==> config.mk <==
export PLATFORM = asap7
export DESIGN_NAME = mem_access_unit
export DESIGN_NICKNAME = d
export VERILOG_FILES = /design/src/rtl/mem_pkg.sv /design/src/rtl/load_extender.sv /design/src/rtl/mem_access_unit.sv
export SDC_FILE = /design/constraint.sdc
export NUM_CORES = 1
export LEC_CHECK = 0
export BUFFER_PORTS_ARGS = -buffer_cell BUFx3_ASAP7_75t_R
export CORE_MARGIN = 2.5
export CORE_UTILIZATION = 46
export CORNER = TC
export DETAILED_ROUTE_END_ITERATION = 10
export PLACE_DENSITY = 0.82
export SLEW_MARGIN = 20
export SYNTH_ARGS = -nofsm -noshare
export SYNTH_HDL_FRONTEND = slang
export SYNTH_SLANG_ARGS = --single-unit
==> constraint.sdc <==
# times in ps, capacitances in fF
create_clock -name clk -period 235 [get_ports clk]
set_input_delay 11.75 -clock clk [delete_from_list [all_inputs] [get_ports clk]]
set_output_delay 11.75 -clock clk [all_outputs]
set_load 5 [all_outputs]
==> src/rtl/mem_pkg.sv <==
// Shared types for the MEM-stage load/store sequencer: load_mode encodings,
// FSM states and default bus widths.
package mem_pkg;

  localparam int DATA_W_DEF = 32;
  localparam int ADDR_W_DEF = 32;

  typedef enum logic [1:0] {
    LM_WORD   = 2'b00,
    LM_HALF_S = 2'b01,
    LM_HALF_U = 2'b10,
    LM_BYTE_S = 2'b11
  } load_mode_e;

  typedef enum logic [1:0] {
    IDLE   = 2'd0,
    ACCESS = 2'd1,
    DONE   = 2'd2
  } state_e;

  function automatic logic is_half(input load_mode_e mode);
    return (mode == LM_HALF_S) || (mode == LM_HALF_U);
  endfunction

endpackage

==> src/rtl/load_extender.sv <==
// Little-endian lane select and sign/zero extension of a loaded bus word.
// Optional LOAD_BYTE_EN makes load_mode 11 a signed byte load; otherwise 11 is a word.
module load_extender
  import mem_pkg::*;
#(
  parameter int DATA_W = DATA_W_DEF
) (
  input  logic [DATA_W-1:0] word_i,
  input  logic [1:0]        addr_lo_i,
  input  load_mode_e        load_mode_i,
  output logic [DATA_W-1:0] data_o
);

  logic [15:0] half;

`ifdef LOAD_BYTE_EN
  logic [7:0] byte_lane;
  always_comb byte_lane = word_i[{addr_lo_i, 3'b000} +: 8];
`else
  // Byte offset only matters for byte loads.
  logic unused_addr_bit;
  assign unused_addr_bit = addr_lo_i[0];
`endif

  // NOTE: every variable gets a default before the case, so no path infers a latch.
  always_comb begin
    half   = word_i[{addr_lo_i[1], 4'b0000} +: 16];
    data_o = word_i;
    case (load_mode_i)
      LM_HALF_S: data_o = {{(DATA_W-16){half[15]}}, half};
      LM_HALF_U: data_o = {{(DATA_W-16){1'b0}}, half};
`ifdef LOAD_BYTE_EN
      LM_BYTE_S: data_o = {{(DATA_W-8){byte_lane[7]}}, byte_lane};
`endif
      default:   data_o = word_i;
    endcase
  end

endmodule

==> src/rtl/mem_access_unit.sv <==
// MEM-stage load/store sequencer: request/ack bus transaction, pipeline stall,
// load extension, alignment fault and timeout. Optional feature macro: LOAD_BYTE_EN.
module mem_access_unit
  import mem_pkg::*;
#(
  parameter int DATA_W         = DATA_W_DEF,
  parameter int ADDR_W         = ADDR_W_DEF,
  parameter int TIMEOUT_CYCLES = 16
) (
  input  logic              clk,
  input  logic              rst,
  input  logic              mem_read,
  input  logic              mem_write,
  input  logic [1:0]        load_mode,
  input  logic [ADDR_W-1:0] addr,
  input  logic [DATA_W-1:0] write_data,
  output logic              bus_req,
  output logic              bus_we,
  output logic [ADDR_W-1:0] bus_addr,
  output logic [DATA_W-1:0] bus_wdata,
  input  logic [DATA_W-1:0] bus_rdata,
  input  logic              bus_ack,
  output logic              stall,
  output logic [DATA_W-1:0] load_data,
  output logic              load_valid,
  output logic              misalign_err,
  output logic              bus_err
);

  localparam int CNT_W = $clog2(TIMEOUT_CYCLES + 2);
  localparam logic [CNT_W-1:0] CNT_LAST = CNT_W'(TIMEOUT_CYCLES > 0 ? TIMEOUT_CYCLES - 1 : 0);

  state_e            state_q, state_d;
  load_mode_e        mode_in, mode_q;
  logic [ADDR_W-1:0] addr_q;
  logic [DATA_W-1:0] wdata_q, load_data_q, ext_data;
  logic [CNT_W-1:0]  cnt_q;
  logic              we_q, bus_req_q, misalign_q, bus_err_q;
  logic              access_req, aligned, start, timeout_hit;

  assign mode_in    = load_mode_e'(load_mode);
  assign access_req = mem_read | mem_write;

  always_comb begin
    aligned = (addr[1:0] == 2'b00);
    if (is_half(mode_in)) aligned = ~addr[0];
`ifdef LOAD_BYTE_EN
    if (mode_in == LM_BYTE_S) aligned = 1'b1;
`endif
  end

  assign start = (state_q == IDLE) && access_req && aligned;

  // Abort fires in the ACCESS cycle that would make the no-ack count reach TIMEOUT_CYCLES.
  assign timeout_hit = (TIMEOUT_CYCLES != 0) && (state_q == ACCESS) && !bus_ack &&
                       (cnt_q == CNT_LAST);

  always_comb begin
    state_d = state_q;
    stall   = 1'b0;
    case (state_q)
      IDLE: begin
        stall = start;
        if (start) state_d = ACCESS;
      end
      ACCESS: begin
        stall = 1'b1;
        if (bus_ack || timeout_hit) state_d = DONE;
      end
      DONE:    state_d = IDLE;
      default: state_d = IDLE;
    endcase
  end

  // NOTE: clocked blocks use non-blocking (<=) only, so every register samples pre-edge values.
  always_ff @(posedge clk) begin
    if (rst) state_q <= IDLE;
    else     state_q <= state_d;
  end

  always_ff @(posedge clk) begin
    if (rst) begin
      // NOTE: the synchronous reset also clears the datapath registers, since bus_addr,
      // bus_wdata and load_data are visible outputs with defined reset values.
      addr_q      <= '0;
      wdata_q     <= '0;
      mode_q      <= LM_WORD;
      we_q        <= 1'b0;
      bus_req_q   <= 1'b0;
      load_data_q <= '0;
      cnt_q       <= '0;
      misalign_q  <= 1'b0;
      bus_err_q   <= 1'b0;
    end else begin
      misalign_q <= (state_q == IDLE) && access_req && !aligned;
      bus_err_q  <= 1'b0;
      case (state_q)
        IDLE: begin
          cnt_q <= '0;
          if (start) begin
            addr_q    <= addr;
            wdata_q   <= write_data;
            mode_q    <= mode_in;
            we_q      <= mem_write;
            bus_req_q <= 1'b1;
          end
        end
        ACCESS: begin
          if (bus_ack) begin
            bus_req_q <= 1'b0;
            if (!we_q) load_data_q <= ext_data;
          end else if (timeout_hit) begin
            bus_req_q   <= 1'b0;
            load_data_q <= '0;
            bus_err_q   <= 1'b1;
          end else begin
            cnt_q <= cnt_q + 1'b1;
          end
        end
        default: ;
      endcase
    end
  end

  load_extender #(.DATA_W(DATA_W)) u_load_extender (
    .word_i      (bus_rdata),
    .addr_lo_i   (addr_q[1:0]),
    .load_mode_i (mode_q),
    .data_o      (ext_data)
  );

  assign bus_req      = bus_req_q;
  assign bus_we       = bus_req_q & we_q;
  assign bus_addr     = {addr_q[ADDR_W-1:2], 2'b00};
  assign bus_wdata    = wdata_q;
  assign load_data    = load_data_q;
  assign load_valid   = (state_q == DONE) && !we_q;
  assign misalign_err = misalign_q;
  assign bus_err      = bus_err_q;

endmodule

Word-level counts from Yosys, hierarchy flattened
Index checks and enable logic that the tools add are counted.
{"block": "word_totals", "register_bits": 109, "input_bits": 103, "elab_cells": 67}
{"block": "op_classes", "add_sub_neg": 1, "n_eq_ne": 13, "shifts": 1, "n_mux": 17, "bitwise": 4, "reduce_logical": 21}
{"operator": "32-bit 2-to-1 mux", "count": 3}
{"operator": "32-bit case mux with 2 select lines", "count": 1}
{"operator": "32-bit by 6-bit variable part select with 16-bit output", "count": 1}
{"operator": "5-bit 2-to-1 mux", "count": 2}
{"operator": "5-bit case mux with 2 select lines", "count": 1}
{"operator": "3-bit AND reduction", "count": 3}
{"operator": "2-bit inequality test, second input constant", "count": 4}
{"operator": "2-bit by 1-bit == test with 1-bit output, second input constant", "count": 3}
{"operator": "2-bit == test, second input constant", "count": 3}
{"operator": "1-bit logical AND", "count": 6}
{"operator": "5-bit by 1-bit adder with 5-bit output, second input constant", "count": 1}
{"operator": "5-bit by 4-bit == test with 1-bit output, second input constant", "count": 1}
{"operator": "1-bit 2-to-1 mux", "count": 5}
{"operator": "2-bit logical NOT", "count": 2}
{"operator": "2-bit 2-to-1 mux", "count": 2}
{"operator": "1-bit case mux with 2 select lines", "count": 2}
{"operator": "2-bit case mux with 2 select lines", "count": 1}
{"operator": "2-bit AND reduction", "count": 2}
{"operator": "2-bit nonzero test", "count": 2}
{"operator": "1-bit logical NOT", "count": 3}
{"operator": "3-bit inequality test, second input constant", "count": 1}
{"operator": "3-bit OR reduction", "count": 1}
{"operator": "1-bit logical OR", "count": 2}
{"operator": "2-bit by 1-bit inequality test with 1-bit output, second input constant", "count": 1}
{"operator": "3 further kinds", "count": 4}

Depth between registers and ports, before layout
Gate-level depths: netlist (run 1).
{"block": "depth", "ltp_word": 6, "mapped_depth": 7, "ltp_nobuf": 4}

Hierarchy
Synthesis (run 1) repeated with hierarchy kept, for this count alone.
{"block": "unflattened", "hier_cells": 653, "area_unflattened_um2": 79.228}
{"module": "mem_access_unit", "n_inst": 1, "cells_per_inst": 570, "area_per_inst_um2": 70.246}
{"module": "load_extender", "n_inst": 1, "cells_per_inst": 83, "area_per_inst_um2": 8.981}

Least setup slack after synthesis (run 1)
Ideal clock, no wire load.
{"block": "synth_timing", "path_kind": "flip-flop to flip-flop", "startpoint": "register state_q[1]", "endpoint": "register addr_q[10]", "setup_ps": 20.1, "arrival_time_ps": 241.8, "required_ps": 214.9, "setup_slack_ps": -26.9, "path_stages_with_launch": 8, "synth_period_minus_slack_ps": 261.9, "path_cell_list": "DFFHQNx1 -> BUFx6f -> OA211x2 -> INVx1 -> OR2x2 -> BUFx3 -> BUFx2 -> OA211x2"}
{"block": "synth_via", "elab_chain_len": 4}
{"item": "start, declared", "line_no": "mem_access_unit.sv:33", "text": "state_e state_q, state_d;"}
{"item": "start signal, assigned", "line_no": "mem_access_unit.sv:78", "text": "else state_q <= state_d;"}
{"item": "2-bit logical NOT *", "line_no": "mem_access_unit.sv:52, mem_access_unit.sv:97"}
{"item": "1-bit logical AND (2 in series)", "line_no": "mem_access_unit.sv:52", "text": "assign start = (state_q == IDLE) && access_req && aligned;"}
{"item": "2-bit AND reduction (no line) *"}
{"item": "end signal, assigned", "line_no": "mem_access_unit.sv:101", "text": "addr_q <= addr;"}
{"item": "end, declared", "line_no": "mem_access_unit.sv:35", "text": "logic [ADDR_W-1:0] addr_q;"}
Every way passes the cells marked *; elsewhere a longest branch is shown, timed or not.
A chain may end at the register's enable or synchronous reset.

Final worst setup path (run 1)
{"block": "layout_timing", "startpoint": "register state_q[1]", "endpoint": "output port stall"}
{"block": "layout_via", "elab_chain_len": 4}
{"item": "2-bit logical NOT", "line_no": "mem_access_unit.sv:52, mem_access_unit.sv:61"}
{"item": "1-bit logical AND (2 in series)", "line_no": "mem_access_unit.sv:52"}
{"item": "1-bit case mux with 2 select lines *", "line_no": "mem_access_unit.sv:61", "text": "case (state_q)"}
{"item": "end, declared", "line_no": "mem_access_unit.sv:23", "text": "output logic stall,"}
Marked as above.

==> results of run 1 <==
==> critical path: cells and delay by family (launching register included) <==
| kind | cells | cell delay [ps] |
|---|---|---|
| flip-flops | 1 | 57 |
| buffers and inverters | 2 | 39 |
| AO/OA/AOI/OAI | 2 | 85 |
| AND/OR/NAND/NOR | 1 | 24 |
==> final cells by class <==
cell class / instances / area (µm²)
tie: 2 / 0.0875
tap: 90 / 2.62
inverter: 112 / 5.00
sequential: 108 / 31.5
fill: 643 / 39.2
multi-input combinational: 280 / 30.1
timing repair buffer: 477 / 39.8
clock inverter: 6 / 1.24
clock buffer: 10 / 1.36
==> registers in the layout, summed over array words and instances, names as in the netlist <==
signal and cells:
misalign_err 1, bus_err 1, bus_wdata 32, addr_q 31
we_q 1, state_q 2, mode_q 2, bus_req 1
cnt_q 5, load_data 32
==> path summary, 6_finish.rpt <==
check / start / end
max: state_q[1] / stall
min: addr[21] / addr_q[21]
max reg2reg: state_q[1] / addr_q[20]
min reg2reg: load_data[17] / load_data[17]
==> through the flow <==
| step | TNS, ps | utilization (%) |
|---|---|---|
| 6_report | -1840 | 74.0 |
| 5_1_grt | -2293 | 74.0 |
| 4_1_cts | -1470 | 69.5 |
| 3_5_place_dp | -204 | 58.9 |
| 3_3_place_gp | -80.6 | 58.9 |
| 2_1_floorplan | -1304 | - |
==> power by group through the flow <==
stage	Clock, mW	Combinational (mW)	Sequential (mW)
global route	0.348	0.521	0.611
CTS	0.331	0.461	0.609
detailed placement	0	0.401	0.633
global placement	0	0.396	0.632
finish	0.335	0.506	0.610
floorplan	0	0.294	0.631
==> synthesized netlist by cell type (all sizes together), types with 2 or more instances <==
cell type and instances:
AND2 2, AND3 5, AND4 2, AO21 17, AO22 32, AOI21 3
BUF 70, DFFHQN 108, INV 112, NAND2 21, NOR2 4, OA21 19
OA211 74, OAI21 21, OAI22 2, OR2 67, OR3 5
==> cells by family (layout without fill, tap and decap cells) <==
family / count (synthesis) / count (layout) / synth area share [%]
DFF: 108 / 108 / 44.0
buffers and inverters: 182 / 605 / 14.7
other: 1 / 2 / 0.0611
and+or+nand+nor: 108 / 108 / 13.3
AOI/OAI and AO/OA: 170 / 170 / 27.6
xor gates and xnor gates: 2 / 2 / 0.448
==> routing by layer <==
metal | part of all wire (%) | GRT usage (%) | vias to the layer above
M1 | - | - | 2668
M2 | 29 | 15.9 | 3549
M3 | 49 | 17.5 | 653
M4 | 16 | 6.38 | 152
M5 | 5.6 | 3.47 | 2
M6 | 0 | 0 | 0
M7 | 0 | 0 | -
==> placed cells by master (no fill, tap or decap), types with 2 or more instances in the layout <==
master	n
BUFx2	239
BUFx3	219
INVx1	109
DFFHQNx1	108
OA211x2	74
OR2x2	67
AO22x2	25
OAI21x1	21
NAND2x1	20
OA21x2	19
AO21x1	17
BUFx6f	13
BUFx4	9
AO22x1	7
AND3x1	5
OR3x1	5
NOR2x1	4
BUFx12f	4
AOI21x1	3
INVx4	2
OAI22x1	2
TIELOx1	2
CKINVDCx5p33	2
INVx3	2
==> timing repair <==
action | 4_1_cts | 5_1_grt
setup buffers | 3 | 6
endpoints found under the setup margin | 61 | 100
pin swaps | 2 | 6
cloned | 2 | 3
hold endpoints to repair | 104 | 64
hold buffers | 170 | 69
resized for setup | 15 | 48
==> results.md, run 1 <==
- Status: finished, violations left
- Failing checks: negative setup slack
- Max-cap violations: 0
- Clock skew: 4.93 ps
- # rows: 45
- Starting density of the core: 47.5%
- H-tree lvl count: 3
- Final WL: 2.60 mm
- Tot Pwr: 1.45 mW
- Routed via count: 7024
- N_diodes: 0
- Cell taking the most area after synthesis: DFFHQNx1
- RSZ-0062 raised after global routing: true
- Post-DRT Antenna Nets: 0
- Hpwl dp: 1.58 mm
- Largest net degree at the start of global routing: 40
- Cells after Synth: 571
- Total gr overflow: 0
- M3 wire len: 1.28 mm
- Worst setup EP type: output port
- Clk buf depth: 2
- Die height: 17.5 µm
- Switching power: 461 µW
- CP cell instances: OA211x2, OA211x2, BUFx6f, OR2x2, BUFx6f
- Combinational share of power: 34.9%
- Post-synth top flop: DFFHQNx1
- Final period util: 123%
- Die X: 17.5 µm
- P_int: 989 µW
- Yosys warns: 1
- Data arrival, critical path: 276 ps
- CP required: 223 ps
- R2R Setup Slk: -42 ps
- Synthesized area: 71.6 µm²
- Peak supply drop: 4.33 mV
- Final std cells w/o fill: 1085
- Worst rel slew slack: 74.8%
- Hold Path Depth: 4
- Placed cell area: 88.9 µm²
- DRT Pass-1 Iters: 4
- Switching part of the total power: 31.8%
- Share of cells above drive strength 1: 69.1%
- Global-route wire length before repair: 3.37 mm
- Slew Viols, Final: 0
- Clk root buf: BUFx4
- Worst-Margin Slew: 80.5 ps
- Post-place setup slack: -7.92 ps
- CP peak stage delay: 57 ps
- Fmax: 3470 MHz
- Total CTS buffers: 9
- Vias per cell: 6.47
- Final hold slack: 3.45 ps
- Core Area: 151 µm²
- Slowest CP cell: DFFHQNx1
- Post-route design area: 112 µm²
- Power share of the clock group: 23.1%
- Flop pwr share: 42.0%
- Register-to-Register Path Depth: 8
- Mapped Avg Cell Area: 0.125 µm²
- WS Path Type: reg -> out
- # DRC: 0
- Yosys cell types: 27
- Critical path launch point type: flip-flop
- #FFs+latches synth: 108
- Final hold vios: 0
- CTS tree: built
- Final setup fails: 96
- PortBufs: 202
- WL per Instance: 2.39 µm
- Clk slew on worst S/H paths: 33 ps
- M2 Wirelength: 765 µm
- Number of I/O pins: 205
- Power Density: 13000 nW/µm²
- P&R area growth vs syn: 56.0%
- P_leak: 111 nW
- Initial drt markers: 144
- Worst Setup Slack, final: -53.1 ps
- Placed cell count: 818
- Synth top area share: 44.0%
- Net count, final: 1093
- Vias in the first global route: 6338
- GPL Wtd Cong: 0.582
- FFs w/ async S/R, synth: 0%
- Final Critical Period: 288 ps
- Worst hold path type: in -> reg
- Clk sink count: 108
- Worst-Skew Late Latency: 70 ps
- M4 routed WL: 408 µm
- Sequential area share after synthesis: 44.0%
- Largest fanout on the critical path: 3
- GRT Overall Usage: 8.82%
- Synth top area cells: DFFHQNx1 (44%), OA211x2 (12%), OR2x2 (8.2%)
- Full die area: 305 µm²
No activity file was read; power rests on OpenSTA's default activity.
==> run 2, diff against run 1 <==
--- a/config.mk
+++ b/config.mk
@@ -7,10 +7,10 @@
 export LEC_CHECK = 0
 export BUFFER_PORTS_ARGS = -buffer_cell BUFx3_ASAP7_75t_R
 export CORE_MARGIN = 2.5
-export CORE_UTILIZATION = 46
+export CORE_UTILIZATION = 50
 export CORNER = TC
 export DETAILED_ROUTE_END_ITERATION = 10
-export PLACE_DENSITY = 0.82
+export PLACE_DENSITY = 0.85
 export SLEW_MARGIN = 20
 export SYNTH_ARGS = -nofsm -noshare
 export SYNTH_HDL_FRONTEND = slang
==> constraint.sdc (replaced) <==
# times in ps, capacitances in fF
create_clock -name clk -period 370 [get_ports clk]
set_input_delay 18.5 -clock clk [delete_from_list [all_inputs] [get_ports clk]]
set_output_delay 18.5 -clock clk [all_outputs]
set_load 5 [all_outputs]
==> run 2 against run 1 <==
Compared with the run above: the flow now finishes without violations; cell count is 9.2% lower; sequential cell count stayed put; core utilization is 0.60 points lower; non-clock buffer count is 95 lower; critical path depth stayed put; first-iteration DRC count is 21% lower; design area is 9.3% lower; worst setup slack better by 69 ps; clock skew is 0.070 ps higher; register-to-register slack better by 100 ps.
==> results.md, run 2 (synthesis results as in run 1) <==
- DRT Pass-1 Iters: 4
- Net count, final: 998
- Worst hold endpoint: load_data[25]
- H-tree lvl count: 3
- Combinational share of power: 32.9%
- Starting density of the core: 51.9%
- Critical path launch point type: flip-flop
- Worst r2r src: state_q[0]
- Final hold vios: 0
- RSZ-0062 raised after global routing: false
- Placed cell count: 799
- Routed via count: 6404
- Final WL: 2.29 mm
- P&R area growth vs syn: 41.4%
- RR Endpoint: addr_q[2]
- TNS Setup: 0 ps
- N_diodes: 0
- Peak supply drop: 4.17 mV
- Most common cell after layout, fill and taps aside: BUFx3
- Worst-Margin Slew: 196 ps
- WL per Instance: 2.32 µm
- Final core occ: 73.4%
- Most frequent cells in the layout: BUFx3 (209), BUFx2 (171), INVx1 (112)
- CTS tree: built
- Die height: 17.0 µm
- Final std cells w/o fill: 985
- WS Path Type: reg -> out
- Switching part of the total power: 30.6%
- Number of I/O pins: 205
- Worst setup EP type: output port
- Data arrival, critical path: 336 ps
- Status: completed
- Largest net degree at the start of global routing: 71
- Initial drt markers: 114
- # DRC: 0
- Clk slew on worst S/H paths: 31 ps
- Worst Min Path Start: bus_rdata[25]
- GRT Overall Usage: 9.31%
- Worst hold path type: in -> reg
- Post-DRT Antenna Nets: 0
- R2R Setup Slk: 60 ps
- Slew Viols, Final: 0
- Setup Fix Bufs, Post-CTS: 0
- Switching power: 263 µW
- CP required: 352 ps
- Clock skew: 5.00 ps
- Largest fanout on the critical path: 24
- PortBufs: 202
- Power share of the clock group: 21.8%
- Clk buf depth: 2
- Final period util: 95.8%
- Hpwl dp: 1.52 mm
- # rows: 43
- Full die area: 288 µm²
- Register-to-Register Path Depth: 5
- Hold Path Depth: 5
- Power Density: 8470 nW/µm²
- Final Critical Period: 354 ps
- P_int: 595 µW
- Worst-Skew Late Latency: 68 ps
- Final setup fails: 0
- Die X: 17.0 µm
- Worst rel slew slack: 38.6%
- Fmax: 2820 MHz
- P_leak: 96.4 nW
- Total gr overflow: 0
- Flop pwr share: 45.3%
- GPL Wtd Cong: 0.553
- Total CTS buffers: 9
- Clk sink count: 108
- Core Area: 138 µm²
- Vias per cell: 6.50
- Clk root buf: BUFx4
- Share of cells above drive strength 1: 62.6%
- Global-route wire length before repair: 3.35 mm
- Vias in the first global route: 6163
- Max-cap violations: 0
-- run 2: repair_timing --
item / 4_1_cts / 5_1_grt
hold buffers: 164 / 7
endpoints found under the hold margin: 103 / 5
endpoints found under the setup margin: 0 / 1
gates resized for setup: 0 / 1
-- run 2: layout make-up --
type | count | area [µm²]
clock buffer | 13 | 1.47
tie | 2 | 0.0875
inverter | 112 | 4.90
clock inverter | 2 | 0.190
timing repair buffer | 382 | 31.0
tap | 86 | 2.51
sequential | 108 | 31.5
fill | 561 | 36.6
multi-input combinational | 280 | 29.6
-- run 2: critical path, stage by stage (launching register included) --
cell and delay (ps):
DFFHQNx1 80, OA211x2 55, OA211x2 40, BUFx3 36, OR2x2 33, BUFx3 23
-- run 2: stage by stage --
stage	power, mW	area, µm²	hold slack (ps)	worst slack (ps)
after floorplan	0.587	71.7	34.5	108
after global placement	0.645	87.1	40.4	72.6
after detailed placement	0.648	87.1	40.8	68.3
after CTS	0.853	101	-12.4	9.19
after global routing	0.879	101	0.175	2.15
final	0.858	101	3.91	15.6
-- run 2: how the worst max path moves through the flow --
stage                              end  slack (ps)  startpoint
after global routing             stall           2  state_q[0]
after detailed placement  bus_wdata[3]          68  state_q[1]
final                            stall          16  state_q[0]
after floorplan             addr_q[10]         108  state_q[1]
after global placement       addr_q[4]          73  state_q[1]
after CTS                        stall           9  state_q[1]
-- run 2: layer usage --
layer  part of all wire [%]  GRT usage, %  up-vias  routed length (µm)
M1                        -             -     2477                   -
M2                       30          17.4     3259                 694
M3                       45          18.3      542                1040
M4                       18          6.50      126                 402
M5                      6.6          3.48        0                 150
M6                        0             0        0                   0
M7                        0             0        -                   0
-- run 2: power by group through the flow --
stage | clock network [mW] | logic [mW] | registers [mW]
2_1_floorplan | 0 | 0.187 | 0.401
3_3_place_gp | 0 | 0.243 | 0.403
3_5_place_dp | 0 | 0.245 | 0.403
4_1_cts | 0.188 | 0.277 | 0.388
5_1_grt | 0.198 | 0.292 | 0.389
6_report | 0.187 | 0.282 | 0.388
